$ cat config.mk
export PLATFORM = asap7
export DESIGN_NAME = mem_burst_arbiter
export DESIGN_NICKNAME = d
export VERILOG_FILES = /design/src/rtl/mem_burst_arbiter.sv
export SDC_FILE = /design/constraint.sdc
export NUM_CORES = 1
export LEC_CHECK = 0
export BUFFER_PORTS_ARGS = -buffer_cell BUFx2_ASAP7_75t_R
export CAP_MARGIN = 20
export CORE_MARGIN = 1.5
export CORE_UTILIZATION = 51
export CORNER = TC
export DETAILED_ROUTE_END_ITERATION = 8
export PLACE_DENSITY_LB_ADDON = 0.3
export REMOVE_ABC_BUFFERS = 1
export SETUP_SLACK_MARGIN = 40.0
export SYNTH_ARGS = -nofsm -noshare
export SYNTH_HDL_FRONTEND = slang
export SYNTH_SLANG_ARGS = --single-unit
$ cat constraint.sdc
# times in ps, capacitances in fF
create_clock -name clk -period 340 [get_ports clk]
set_clock_uncertainty 5 [all_clocks]
set_input_delay 17 -clock clk [delete_from_list [all_inputs] [get_ports clk]]
set_output_delay 17 -clock clk [all_outputs]
set_load 0.5 [all_outputs]
$ cat src/rtl/mem_burst_arbiter.sv
// mem_burst_arbiter
// Shares one single-port memory (sync write, combinational read) between
// NUM_REQ burst requesters. One requester is granted per burst; the burst
// then issues one beat per cycle with an auto-incrementing, wrapping address.
// Read beats come back registered one cycle later with valid/last flags.
//
// Optional build macro: MEM_ARB_FIXED_PRIO_EN
//   defined   -> lowest-index valid requester always wins, no RR pointer
//   undefined -> round-robin starting from the requester after the last grant
//
// state  | meaning
// -------+---------------------------------------------------------------
// IDLE   | no burst; arbitrate, ack the winner and latch its burst fields
// BURST  | one memory beat per cycle until the beat counter reaches 1
module mem_burst_arbiter #(
  parameter int NUM_REQ    = 2,
  parameter int DEPTH      = 32,
  parameter int DATA_WIDTH = 32,
  parameter int LEN_WIDTH  = 4,
  localparam int ADDR_WIDTH = $clog2(DEPTH)
) (
  input  logic                           clk,
  input  logic                           rst,
  input  logic [NUM_REQ-1:0]             req_valid,
  input  logic [NUM_REQ-1:0]             req_we,
  input  logic [NUM_REQ*ADDR_WIDTH-1:0]  req_addr,
  input  logic [NUM_REQ*LEN_WIDTH-1:0]   req_len,
  output logic [NUM_REQ-1:0]             req_ack,
  input  logic [NUM_REQ*DATA_WIDTH-1:0]  wdata,
  output logic [NUM_REQ-1:0]             wdata_take,
  output logic [NUM_REQ-1:0]             rsp_valid,
  output logic                           rsp_last,
  output logic [DATA_WIDTH-1:0]          rsp_rdata,
  output logic                           busy,
  output logic [ADDR_WIDTH-1:0]          mem_address,
  output logic [DATA_WIDTH-1:0]          mem_data_in,
  output logic                           mem_wr_en,
  input  logic [DATA_WIDTH-1:0]          mem_data_out
);

  localparam int PTR_W = (NUM_REQ > 1) ? $clog2(NUM_REQ) : 1;
  // One extra bit so the "0 means 2**LEN_WIDTH" length fits in the counter.
  localparam int CNT_W = LEN_WIDTH + 1;

  typedef enum logic {
    S_IDLE  = 1'b0,
    S_BURST = 1'b1
  } state_t;

  state_t                  state_q, state_d;
  logic [PTR_W-1:0]        gnt_q, gnt_d;
  logic                    we_q, we_d;
  logic [ADDR_WIDTH-1:0]   addr_q, addr_d;
  logic [CNT_W-1:0]        cnt_q, cnt_d;
  logic [NUM_REQ-1:0]      rsp_valid_q, rsp_valid_d;
  logic                    rsp_last_q, rsp_last_d;
  logic [DATA_WIDTH-1:0]   rsp_rdata_q, rsp_rdata_d;
`ifndef MEM_ARB_FIXED_PRIO_EN
  logic [PTR_W-1:0]        rr_q, rr_d;
`endif

  logic                    arb_found;
  logic [PTR_W-1:0]        arb_win;
  logic [LEN_WIDTH-1:0]    win_len;
  logic [NUM_REQ-1:0]      req_ack_c;
  logic [NUM_REQ-1:0]      wdata_take_c;
  logic                    mem_wr_en_c;
  logic [ADDR_WIDTH-1:0]   mem_address_c;
  logic [DATA_WIDTH-1:0]   mem_data_in_c;

  // Arbitration: first valid requester found scanning upward from the start point.
  always_comb begin
    arb_found = 1'b0;
    arb_win   = '0;
    for (int k = 0; k < NUM_REQ; k++) begin
`ifdef MEM_ARB_FIXED_PRIO_EN
      if (!arb_found && req_valid[PTR_W'(k)]) begin
        arb_found = 1'b1;
        arb_win   = PTR_W'(k);
      end
`else
      if (!arb_found && req_valid[PTR_W'((int'(rr_q) + k) % NUM_REQ)]) begin
        arb_found = 1'b1;
        arb_win   = PTR_W'((int'(rr_q) + k) % NUM_REQ);
      end
`endif
    end
  end

  assign win_len = req_len[int'(arb_win)*LEN_WIDTH +: LEN_WIDTH];

  // Next-state, burst sequencing and memory-side outputs.
  always_comb begin
    state_d       = state_q;
    gnt_d         = gnt_q;
    we_d          = we_q;
    addr_d        = addr_q;
    cnt_d         = cnt_q;
    rsp_valid_d   = '0;
    rsp_last_d    = 1'b0;
    rsp_rdata_d   = rsp_rdata_q;
    req_ack_c     = '0;
    wdata_take_c  = '0;
    mem_wr_en_c   = 1'b0;
    mem_address_c = '0;
    mem_data_in_c = '0;
`ifndef MEM_ARB_FIXED_PRIO_EN
    rr_d          = rr_q;
`endif

    case (state_q)
      S_IDLE: begin
        if (arb_found) begin
          req_ack_c[arb_win] = 1'b1;
          gnt_d   = arb_win;
          we_d    = req_we[arb_win];
          addr_d  = req_addr[int'(arb_win)*ADDR_WIDTH +: ADDR_WIDTH];
          cnt_d   = (win_len == '0) ? (CNT_W'(1) << LEN_WIDTH) : {1'b0, win_len};
          state_d = S_BURST;
        end
      end

      S_BURST: begin
        mem_address_c = addr_q;
        if (we_q) begin
          mem_wr_en_c           = 1'b1;
          mem_data_in_c         = wdata[int'(gnt_q)*DATA_WIDTH +: DATA_WIDTH];
          wdata_take_c[gnt_q]   = 1'b1;
        end else begin
          rsp_valid_d[gnt_q] = 1'b1;
          rsp_rdata_d        = mem_data_out;
          rsp_last_d         = (cnt_q == CNT_W'(1));
        end

        addr_d = (addr_q == ADDR_WIDTH'(DEPTH - 1)) ? '0 : addr_q + ADDR_WIDTH'(1);
        cnt_d  = cnt_q - CNT_W'(1);

        if (cnt_q == CNT_W'(1)) begin
          state_d = S_IDLE;
`ifndef MEM_ARB_FIXED_PRIO_EN
          rr_d = (gnt_q == PTR_W'(NUM_REQ - 1)) ? '0 : gnt_q + PTR_W'(1);
`endif
        end
      end

      default: state_d = S_IDLE;
    endcase
  end

  // State, burst context and registered read response.
  always_ff @(posedge clk or posedge rst) begin
    if (rst) begin
      state_q     <= S_IDLE;
      gnt_q       <= '0;
      we_q        <= 1'b0;
      addr_q      <= '0;
      cnt_q       <= '0;
      rsp_valid_q <= '0;
      rsp_last_q  <= 1'b0;
      rsp_rdata_q <= '0;
`ifndef MEM_ARB_FIXED_PRIO_EN
      rr_q        <= '0;
`endif
    end else begin
      state_q     <= state_d;
      gnt_q       <= gnt_d;
      we_q        <= we_d;
      addr_q      <= addr_d;
      cnt_q       <= cnt_d;
      rsp_valid_q <= rsp_valid_d;
      rsp_last_q  <= rsp_last_d;
      rsp_rdata_q <= rsp_rdata_d;
`ifndef MEM_ARB_FIXED_PRIO_EN
      rr_q        <= rr_d;
`endif
    end
  end

  // The ack is decoded from live req_valid, so mask it while reset is held.
  assign req_ack     = rst ? '0 : req_ack_c;
  assign wdata_take  = wdata_take_c;
  assign mem_wr_en   = mem_wr_en_c;
  assign mem_address = mem_address_c;
  assign mem_data_in = mem_data_in_c;
  assign rsp_valid   = rsp_valid_q;
  assign rsp_last    = rsp_last_q;
  assign rsp_rdata   = rsp_rdata_q;
  assign busy        = (state_q == S_BURST);

endmodule

==> results of run 1 <==
[synthesized netlist by cell type, drive strengths merged (2+ instances only)]
library cell and number:
AOI21 3, OA21 35, OR5 2, OR4 3, BUF 25, OA211 7
NOR2 10, AND3 13, NAND2 9, INV 50, AND2 74, OAI21 5
DFFASRHQN 49, AO21 73, OR2 2, AO221 2, OR3 5
[registers in the layout (all words and copies together), names as in the netlist]
register,cells
rr_q,1
we_q,1
addr_q,5
rsp_valid,2
cnt_q,5
rsp_rdata,32
rsp_last,1
gnt_q,1
busy,1
[tightest hold or removal path, stage by stage]
cell and delay [ps]:
BUFx2 15, BUFx2 17, BUFx2 17, OA21x2 22
[what timing repair did]
item | in CTS | in global routing
hold buffers | 83 | 17
endpoints found under the setup margin | 33 | 33
cloned | 0 | 1
pin swaps | 0 | 0
endpoints found under the hold margin | 58 | 17
gates resized for setup | 4 | 8
setup buffers | 2 | 1
[kinds of logic (layout without fill, tap and decap cells)]
| kind of cell | count (synthesis) | count (layout) |
|---|---|---|
| xor+xnor | 2 | 2 |
| flops | 49 | 49 |
| buf+inv | 75 | 368 |
| compound gates | 126 | 126 |
| other cells | 1 | 49 |
| simple gates | 120 | 120 |
[area by class of cell]
cell class / count / area (sq um)
timing repair buffer: 310 / 23.1
multi-input combinational: 248 / 23.4
fill: 368 / 15.3
clock buffer: 6 / 0.437
tie: 49 / 2.14
clock inverter: 2 / 0.175
tap: 68 / 1.98
inverter: 50 / 2.20
sequential: 49 / 18.6
[stage by stage]
step                       util  cells
after floorplan               -    396
after global placement    0.728    670
after detailed placement  0.728    670
after CTS                 0.807    763
after global routing      0.825    782
final                     0.825    782
[power by group through the flow]
stage                     Sequential (W)  Combinational [W]   Clock, W
final                           0.000355           0.000936  0.0000796
after global routing            0.000358           0.000976  0.0000832
after global placement          0.000355           0.000855          0
after CTS                       0.000348           0.000902  0.0000771
after floorplan                 0.000389           0.000556          0
after detailed placement        0.000357           0.000867          0
[how the worst min path moves through the flow]
stage | from | end | slack (ps)
2_1_floorplan | req_valid[0] | busy | 23
3_3_place_gp | rst | rsp_rdata[18] | 35
3_5_place_dp | rst | rsp_rdata[6] | 35
4_1_cts | mem_data_out[18] | rsp_rdata[18] | 0.3
5_1_grt | mem_data_out[12] | rsp_rdata[12] | -2
6_report | mem_data_out[12] | rsp_rdata[12] | -1
[per-layer routing]
metal / GRT usage / routed length (um) / vias to the layer above
M1: - / - / 1846
M2: 0.223 / 438 / 2503
M3: 0.252 / 816 / 552
M4: 0.0555 / 339 / 102
M5: 0.0429 / 114 / 0
M6: 0 / 0 / 0
M7: 0 / 0 / -
==> impl_results.md, run 1 <==
- Status: complete, but fails checks
- Failing checks: negative hold slack
- Main area contributors after synthesis: DFFASRHQNx1, AO21x1, AND2x2
- Post-DRT Antenna Nets: 0
- Post-synth top area cell: DFFASRHQNx1
- Via Count: 5003
- Worst VDD drop: 0.00681 V
- Comb power frac: 0.683
- CP delay by family, top: buffers and inverters
- Synthesis Warnings: 1
- First-pass GRT wire length: 2330 um
- Vias in the first global route: 4639
- Starting DRT DRC Count: 86
- Pre-CTS setup slack: 79.7 ps
- Worst Hold Depth: 4
- Nets: 833
- Sequential fraction of design power: 0.259
- Critical path launch point type: flip-flop
- Die area: 157 sq um
- Later-pin clock latency in the skew report: 58 ps
- Row cnt: 34
- Clk sinks: 49
- Most frequent cells in the layout: BUFx2, AO21x1, AND2x2
- Post-synthesis xor/xnor area fraction: 0.00693
- Hold Slack: -0.968 ps
- Fraction of registers with async set/reset: 1.00
- Share of the synthesized area in the top cell type: 0.402
- Relative slew slack: 0.657
- CTS root buf: BUFx2
- Num CTS Buffers: 5
- HPWL Detailed: 1080 um
- Synth Area per Inst: 0.124 sq um
- Cell Int Power: 0.000848 W
- Crit Path Class: reg2out
- Die Span Y: 12.5 um
- Lkg Pwr: 55.5 nW
- Core Region: 87.2 sq um
- Pre-antenna DRT Iters: 4
- Synth Register Bits: 49
- Design Power: 0.00137 W
- Setup crit end: mem_data_in[1]
- Final Max Slew Viols: 0
- Hold Fails Final Rpt: 2
- Arrival time worst endpoint: 264 ps
- Crit. path cell count: 5
- Clock power share: 0.058
- Post-synthesis compound-gate area fraction: 0.264
- Longest Clk Path Bufs: 2
- Min setup slack post-route: 54.2 ps
- Min Tclk post-route: 286 ps
- Port buffer count: 196
- Mapped Area: 46.3 sq um
- DRC viols: 0
- Post-Synthesis Cells: 373
- Vias/cell: 6.40
- R2r setup slk: 64 ps
- Period utilization: 0.841
- Crit. End Element: output port
- Post-route cell area: 72.0 sq um
- Diodes inserted: 0
- Pwr/cell area: 19000 nW/um^2
- Most common cell after layout, fill and taps aside: BUFx2
- # Max-Cap Violations: 0
- Gpl congestion: 0.545
- CTS HTree Levels: 2
- RSZ-0062 raised after global routing: no
- Top cell by count, worst path: BUFx6f
- WL per Instance: 2.18 um
- CP Cell Sequence: BUFx6f -> NOR2x1 -> BUFx6f -> AND2x2 -> BUFx2
- Share of cells above drive strength 1: 0.619
- Largest net degree at the start of global routing: 43
- Hold WC Path Type: in2reg
- Largest family of logic cells by synthesized area: compound AO/OA/AOI/OAI gates
- Post-synthesis cell type count: 27
- Seq/Total Area, Yosys: 0.402
- Adder-cell share of the synthesized area: 0
- FF-to-FF path depth: 5
- Slew @ Worst Pin: 110 ps
- Final wirelength: 1710 um
- Initial core utilization: 0.530
- CTS tree: done
- Post-synthesis simple-gate area fraction: 0.234
- FF-to-FF Start: busy
- Placed cell area: 63.5 sq um
- R2r endpoint: cnt_q[4]
- Most used DFF post-synth: DFFASRHQNx1
- Overflow after GRT: 0
- Clk slew on worst S/H paths: 49 ps
- Net Sw Frac: 0.381
- Max incr delay on CP: 78 ps
- Area grow syn2layout: 55.6%
- Sw power: 0.000522 W
- Num ports: 198
- Final TNS setup: 0 ps
- Critical path's slowest cell: DFFASRHQNx1
- Endpoints failing setup: 0
- CP Max Fanout: 34
- Worst Path Required: 318 ps
- FMAX: 3500 MHz
- Die W: 12.5 um
- Critical path buffer and inverter count: 3
- CP Launch Point: busy
- Gr usage total: 0.118
No activity file was read; power rests on OpenSTA's default activity.
==> run 2, diff against run 1 <==
--- a/config.mk
+++ b/config.mk
@@ -5,10 +5,11 @@
 export SDC_FILE = /design/constraint.sdc
 export NUM_CORES = 1
 export LEC_CHECK = 0
+export ABC_AREA = 1
 export BUFFER_PORTS_ARGS = -buffer_cell BUFx2_ASAP7_75t_R
 export CAP_MARGIN = 20
 export CORE_MARGIN = 1.5
-export CORE_UTILIZATION = 51
+export CORE_UTILIZATION = 46
 export CORNER = TC
 export DETAILED_ROUTE_END_ITERATION = 8
 export PLACE_DENSITY_LB_ADDON = 0.3
==> constraint.sdc (replaced) <==
# times in ps, capacitances in fF
create_clock -name clk -period 270 [get_ports clk]
set_clock_uncertainty 5 [all_clocks]
set_input_delay 13.5 -clock clk [delete_from_list [all_inputs] [get_ports clk]]
set_output_delay 13.5 -clock clk [all_outputs]
set_load 0.5 [all_outputs]
==> run 2 against run 1 <==
The flow finishes with violations (negative setup slack). Sequential share of layout area decreased by 1.8 points. Critical path depth unchanged. First-iteration DRC count decreased by 19%. Count of clock-buffer cells in the layout unchanged. Cell count decreased by 0.51%. Clock power increased by 26%. Wire length increased by 3.0%. Global-route usage increased by 0.14 points. Via count increased by 1.7%. Die area increased by 4.4%.
==> impl_results.md, run 2 <==
- CP Cell Sequence: BUFx3 -> NOR2x2 -> AND2x4 -> AO22x2 -> BUFx3
- Final wirelength: 1760 um (+3.0%)
- Fraction of registers with async set/reset: 1.00 (unchanged)
- Pre-antenna DRT Iters: 4 (unchanged)
- Synth Register Bits: 49 (unchanged)
- Overflow after GRT: 0 (unchanged)
- Failing checks: negative setup slack
- Post-route cell area: 77.3 sq um (+7.4%)
- Adder-cell share of the synthesized area: 0 (unchanged)
- Largest net degree at the start of global routing: 50 (+16%)
- Most instantiated library cell after synthesis: INVx1
- CTS tree: done
- Mapped Area: 44.2 sq um (-4.5%)
- Post-synthesis compound-gate area fraction: 0.261 (-0.00303)
- Most used DFF post-synth: DFFASRHQNx1
- Via Count: 5088 (+1.7%)
- Hold Fails Final Rpt: 0 (-2)
- Clk sinks: 49 (unchanged)
- Die area: 164 sq um (+4.4%)
- Fill count: 391 (+6.3%)
- Later-pin clock latency in the skew report: 58 ps (about the same)
- Vias/cell: 6.54 (+2.2%)
- Gr usage total: 0.119 (+0.00142)
- First-pass GRT wire length: 2500 um (+7.3%)
- Placed cell area: 60.3 sq um (-5.0%)
- Post-synthesis cell type count: 30 (+11%)
- CP Max Fanout: 8 (-76%)
- Gpl congestion: 0.530 (-2.8%)
- Core Region: 92.4 sq um (+5.9%)
- Post-synth top cells: INVx1, DFFASRHQNx1, AND3x1
- Comb power frac: 0.713 (+0.030)
- Post-DRT Antenna Nets: 0 (unchanged)
- Number of flip-flops in the largest register: 32 (unchanged)
- Vias in the first global route: 4738 (+2.1%)
- Post-synthesis xor/xnor area fraction: 0 (-0.00693)
- Post-synthesis simple-gate area fraction: 0.196 (-0.0385)
- Synthesis Warnings: 1 (unchanged)
- Clk slew on worst S/H paths: 46 ps (-3 ps)
- Share of the synthesized area in the top cell type: 0.420 (+0.0189)
- Port buffer count: 196 (unchanged)
- Die W: 12.8 um (+2.2%)
- Diodes inserted: 0 (unchanged)
- Relative slew slack: 0.514 (-0.144)
- Nets: 827 (-0.72%)
- Main area contributors after synthesis: DFFASRHQNx1, AO22x2, AND3x1
- Endpoints failing setup: 30 (+30)
- Pwr/cell area: 24200 nW/um^2 (+27%)
- # Max-Cap Violations: 0 (unchanged)
- Clock power share: 0.053 (-0.005)
- Status: complete, but fails checks
- Cell Int Power: 0.00110 W (+30%)
- Max incr delay on CP: 82 ps (+3 ps)
- Slew @ Worst Pin: 156 ps (+45.9 ps)
- Dpl cells: 613 (-8.5%)
- Share of cells above drive strength 1: 0.613 (-0.00605)
- FMAX: 3640 MHz
- Design Power: 0.00187 W (+37%)
- Crit. End Element: output port
- CTS root buf: BUFx2
- Worst VDD drop: 0.00918 V (+35%)
- Initial core utilization: 0.478 (-0.0519)
- R2r setup slk: 13 ps (-50 ps)
- HPWL Detailed: 1070 um (-0.99%)
- DRC viols: 0 (unchanged)
- Final Non-Filler Cells: 778 (-0.51%)
- Final Max Slew Viols: 0 (unchanged)
- Arrival time worst endpoint: 256 ps (-7 ps)
- Post-synth top area cell: DFFASRHQNx1
- Min setup slack post-route: -4.88 ps (-59.1 ps)
- Period utilization: 1.02
- Die Span Y: 12.8 um (+2.2%)
- Sequential fraction of design power: 0.234 (-0.025)
- Hold WC Path Type: in2reg
- Sw power: 0.000769 W (+47%)
- Num CTS Buffers: 5 (unchanged)
- Area grow syn2layout: 75.0%
- WL per Instance: 2.26 um (+3.6%)
- Largest family of logic cells by synthesized area: compound AO/OA/AOI/OAI gates
- Net Sw Frac: 0.411 (+0.0293)
- Min Tclk post-route: 275 ps
- Post-Synthesis Cells: 316 (-15%)
- Most frequent cells in the layout: BUFx2, BUFx3, DFFASRHQNx1, TIEHIx1, INVx1
- Top cell by count, worst path: BUFx3
- Seq/Total Area, Yosys: 0.420 (+0.0189)
- Num ports: 198 (unchanged)
- Crit Path Class: reg2out
- Lkg Pwr: 66.0 nW (+19%)
- Longest Clk Path Bufs: 2 (unchanged)
- Row cnt: 35 (+2.9%)
- CTS HTree Levels: 2 (unchanged)
- Critical path's slowest cell: DFFASRHQNx1
- Starting DRT DRC Count: 70 (-19%)
- Synth Area per Inst: 0.140 sq um (+13%)
- Critical path launch point type: flip-flop
- Worst Path Required: 252 ps (-67 ps)
- RSZ-0062 raised after global routing: yes
- Most common cell after layout, fill and taps aside: BUFx2
==> run 2: through the flow <==
step	setup TNS [ps]	util	worst slack, ps	hold WS [ps]
floorplan	-3085	-	-59.4	15.0
global placement	0	0.653	17.4	34.6
detailed placement	0	0.653	14.2	34.6
CTS	-85.4	0.796	-5.37	0.612
global route	-419	0.837	-14.0	0.663
finish	-69.6	0.837	-4.88	1.69
==> run 2: kinds of logic (layout without fill, tap and decap cells) <==
group | Yosys count | count (layout)
compound gates | 101 | 101
simple gates | 89 | 101
buf+inv | 76 | 408
flops | 49 | 49
other cells | 1 | 49
==> run 2: metal layers <==
metal	wire (um)	vias up	global-route usage	part of all wire
M1	-	1793	-	-
M2	467	2568	0.237	0.27
M3	872	535	0.248	0.50
M4	235	192	0.0360	0.13
M5	185	0	0.0609	0.11
M6	0	0	0	0
M7	0	-	0	0
==> run 2: final cells by class <==
cell class / count / area (sq um) / area share
clock buffer: 6 / 0.437 / 0.00566
clock inverter: 2 / 0.175 / 0.00226
inverter: 55 / 2.74 / 0.0355
multi-input combinational: 202 / 22.9 / 0.296
sequential: 49 / 18.6 / 0.240
tap: 70 / 2.04 / 0.0264
tie: 49 / 2.14 / 0.0277
timing repair buffer: 338 / 27.4 / 0.355
timing repair inverter: 7 / 0.846 / 0.0109
==> run 2: path summary, 6_finish.rpt <==
path                             from              end  cells past startpoint
hold / removal             req_len[7]         cnt_q[3]                      5
max in group asynchronous         rst    rsp_rdata[17]                      4
setup reg to reg                 busy        addr_q[3]                      9
hold reg to reg             addr_q[3]        addr_q[3]                      1
min in group asynchronous         rst     rsp_valid[1]                      4
setup / recovery                 we_q  mem_data_in[30]                      5
==> run 2: critical path, delay by kind of cell, from the launching register on <==
kind	cells	cell delay [ps]
DFF	1	82
buffers and inverters	2	46
and+or+nand+nor	2	43
AOI/OAI and AO/OA	1	26
==> run 2: power groups by stage <==
stage	Clock (W)	Combinational (W)	Sequential (W)
5_1_grt	0.000105	0.00139	0.000443
3_3_place_gp	0	0.000917	0.000440
3_5_place_dp	0	0.000928	0.000442
2_1_floorplan	0	0.000586	0.000476
4_1_cts	0.0000994	0.00116	0.000433
6_report	0.000100	0.00134	0.000438
==> run 2: what timing repair did <==
action | 4_1_cts | 5_1_grt
setup buffers | 16 | 13
resized for setup | 62 | 53
cloned | 14 | 6
pin swaps | 15 | 28
endpoints found under the setup margin | 79 | 87
hold endpoints to repair | 70 | 1
hold buffers | 107 | 1
==> run 3, diff against run 2 <==
--- a/config.mk
+++ b/config.mk
@@ -13,7 +13,6 @@
 export CORNER = TC
 export DETAILED_ROUTE_END_ITERATION = 8
 export PLACE_DENSITY_LB_ADDON = 0.3
-export REMOVE_ABC_BUFFERS = 1
 export SETUP_SLACK_MARGIN = 40.0
 export SYNTH_ARGS = -nofsm -noshare
 export SYNTH_HDL_FRONTEND = slang
==> run 3 against run 2 <==
The flow finishes with violations (negative hold slack). Count of clock-buffer cells in the layout did not move. First-iteration DRC count is 14% higher. Cell count down 1.3%. Global-route usage is 0.67 points lower. Register-to-register slack worse by 6 ps. Sequential share of layout area increased by 0.39 points. Wire length down 7.7%. Via count decreased by 5.5%. Setup slack improved by 7.6 ps. Non-clock buffer count decreased by 4. Sequential cell count did not move.
==> impl_results.md, run 3 (synthesized netlist as in run 2, its figures left out) <==
- Worst Path Required: 252 ps (about the same)
- Area grow syn2layout: 72.1%
- Max incr delay on CP: 77 ps (-4 ps)
- Die Span Y: 12.8 um (unchanged)
- CTS root buf: BUFx2
- Vias/cell: 6.26 (-4.3%)
- Die area: 164 sq um (unchanged)
- WL per Instance: 2.12 um (-6.5%)
- Post-route cell area: 76.0 sq um (-1.6%)
- Critical path launch point type: flip-flop
- RSZ-0062 raised after global routing: yes
- Min setup slack post-route: 2.70 ps (+7.58 ps)
- Final wirelength: 1630 um (-7.7%)
- Nets: 817 (-1.2%)
- Placed cell area: 60.6 sq um (+0.39%)
- Routed length on M3: 782 um (-10%)
- Lkg Pwr: 64.2 nW (-2.7%)
- Gpl congestion: 0.565 (+6.7%)
- Post-DRT Antenna Nets: 0 (unchanged)
- Starting DRT DRC Count: 80 (+14%)
- CTS HTree Levels: 2 (unchanged)
- Pwr/cell area: 23800 nW/um^2 (-1.7%)
- Core Region: 92.4 sq um (unchanged)
- Num CTS Buffers: 5 (unchanged)
- Final Max Slew Viols: 0 (unchanged)
- Slew @ Worst Pin: 154 ps (-1.30 ps)
- Most common cell after layout, fill and taps aside: BUFx2
- Pre-CTS setup slack: 22.1 ps (+7.96 ps)
- Final TNS setup: 0 ps (+69.6 ps)
- Share of cells above drive strength 1: 0.602 (-0.0113)
- Initial core utilization: 0.478 (unchanged)
- Gr usage total: 0.112 (-0.00666)
- First-pass GRT wire length: 2380 um (-4.5%)
- CP Max Fanout: 5 (-3)
- Pre-antenna DRT Iters: 4 (unchanged)
- Most frequent cells in the layout: BUFx2, BUFx3, DFFASRHQNx1, TIEHIx1, INVx1
- Largest net degree at the start of global routing: 50 (unchanged)
- Crit. End Element: output port
- Number of flip-flops in the largest register: 32 (unchanged)
- Critical path's slowest cell: DFFASRHQNx1
- Design Power: 0.00181 W (-3.3%)
- M4 WL: 224 um (-4.7%)
- Via Count: 4807 (-5.5%)
- CP Cell Sequence: BUFx3 -> BUFx6f -> NAND2x2 -> INVx5 -> AND3x1 -> BUFx3
- Num ports: 198 (unchanged)
- Die W: 12.8 um (unchanged)
- Final Non-Filler Cells: 768 (-1.3%)
- Row cnt: 35 (unchanged)
- Failing checks: negative hold slack
- FMAX: 3740 MHz (+2.8%)
- Longest Clk Path Bufs: 2 (unchanged)
- Fill count: 434 (+11%)
- Period utilization: 0.990 (-0.0281)
- Worst VDD drop: 0.00823 V (-10%)
- CTS tree: done
- Arrival time worst endpoint: 249 ps (-8 ps)
- Overflow after GRT: 0 (unchanged)
- Clk slew on worst S/H paths: 46 ps (about the same)
- M2 wire length: 504 um (+7.9%)
- Diodes inserted: 0 (unchanged)
- Min Tclk post-route: 267 ps (-7.58 ps)
- Hold Slack: -4.44 ps (-6.14 ps)
- Crit Path Class: reg2out
- Top cell by count, worst path: BUFx3
- Port buffer count: 196 (unchanged)
- HPWL Detailed: 1050 um (-1.1%)
- Hold WC Path Type: in2async
- Vias in the first global route: 4608 (-2.7%)
- Status: complete, but fails checks
- DRC viols: 0 (unchanged)
- Endpoints failing setup: 0 (-100%)
- Hold Fails Final Rpt: 11 (+11)
- Dpl cells: 615 (+0.33%)
- Relative slew slack: 0.518 (+0.00406)
- Later-pin clock latency in the skew report: 58 ps (about the same)
- Clk sinks: 49 (unchanged)
- # Max-Cap Violations: 0 (unchanged)
- R2r setup slk: 7 ps (-6 ps)
run 3: worst paths after layout:
check / end / cells after the start / start
max: req_ack[0] / 6 / busy
min: rsp_rdata[19] / 3 / rst
max reg2reg: cnt_q[2] / 10 / busy
min reg2reg: addr_q[3] / 1 / addr_q[3]
max in group asynchronous: addr_q[1] / 3 / rst
min in group clk: addr_q[4] / 6 / req_addr[4]
run 3: through the flow:
step | hold slack, ps | utilization
after floorplan | 15.0 | -
after global placement | 34.7 | 0.656
after detailed placement | 34.5 | 0.656
after CTS | 0.170 | 0.792
after global routing | 1.18 | 0.823
final | -4.44 | 0.823
run 3: critical path: cells and delay by family, from the launching register on:
| family | cells | cell delay (ps) |
|---|---|---|
| flops | 1 | 77 |
| buf+inv | 4 | 75 |
| simple gates | 2 | 37 |
run 3: cell type report:
| type | count | area (sq um) | share of cell area |
|---|---|---|---|
| Tap cell | 70 | 2.04 | 0.0268 |
| Tie cell | 49 | 2.14 | 0.0282 |
| Timing Repair Buffer | 334 | 27.1 | 0.357 |
| Sequential cell | 49 | 18.6 | 0.244 |
| Inverter | 55 | 2.77 | 0.0364 |
| Multi-Input combinational cell | 197 | 22.1 | 0.290 |
| Timing Repair inverter | 6 | 0.729 | 0.00959 |
| Clock buffer | 6 | 0.437 | 0.00575 |
| Clock inverter | 2 | 0.175 | 0.00230 |
run 3: where the power goes:
part	internal, W	total, W	switching, W
clock	0.0000268	0.0000999	0.0000731
combinational	0.000674	0.00127	0.000600
sequential	0.000372	0.000438	0.0000656
run 3: per-layer routing:
layer | vias up | track usage | share of wire
M3 | 453 | 0.230 | 0.48
M7 | - | 0 | 0
M1 | 1768 | - | -
M6 | 0 | 0 | 0
M5 | 4 | 0.0460 | 0.070
M4 | 122 | 0.0394 | 0.14
M2 | 2460 | 0.234 | 0.31
run 3: repair_timing:
item | in CTS | in global routing
setup buffers | 18 | 6
pin swaps | 17 | 22
hold buffers | 107 | 0
cloned | 7 | 7
resized for setup | 39 | 57
setup endpoints to repair | 84 | 90
endpoints found under the hold margin | 43 | 0
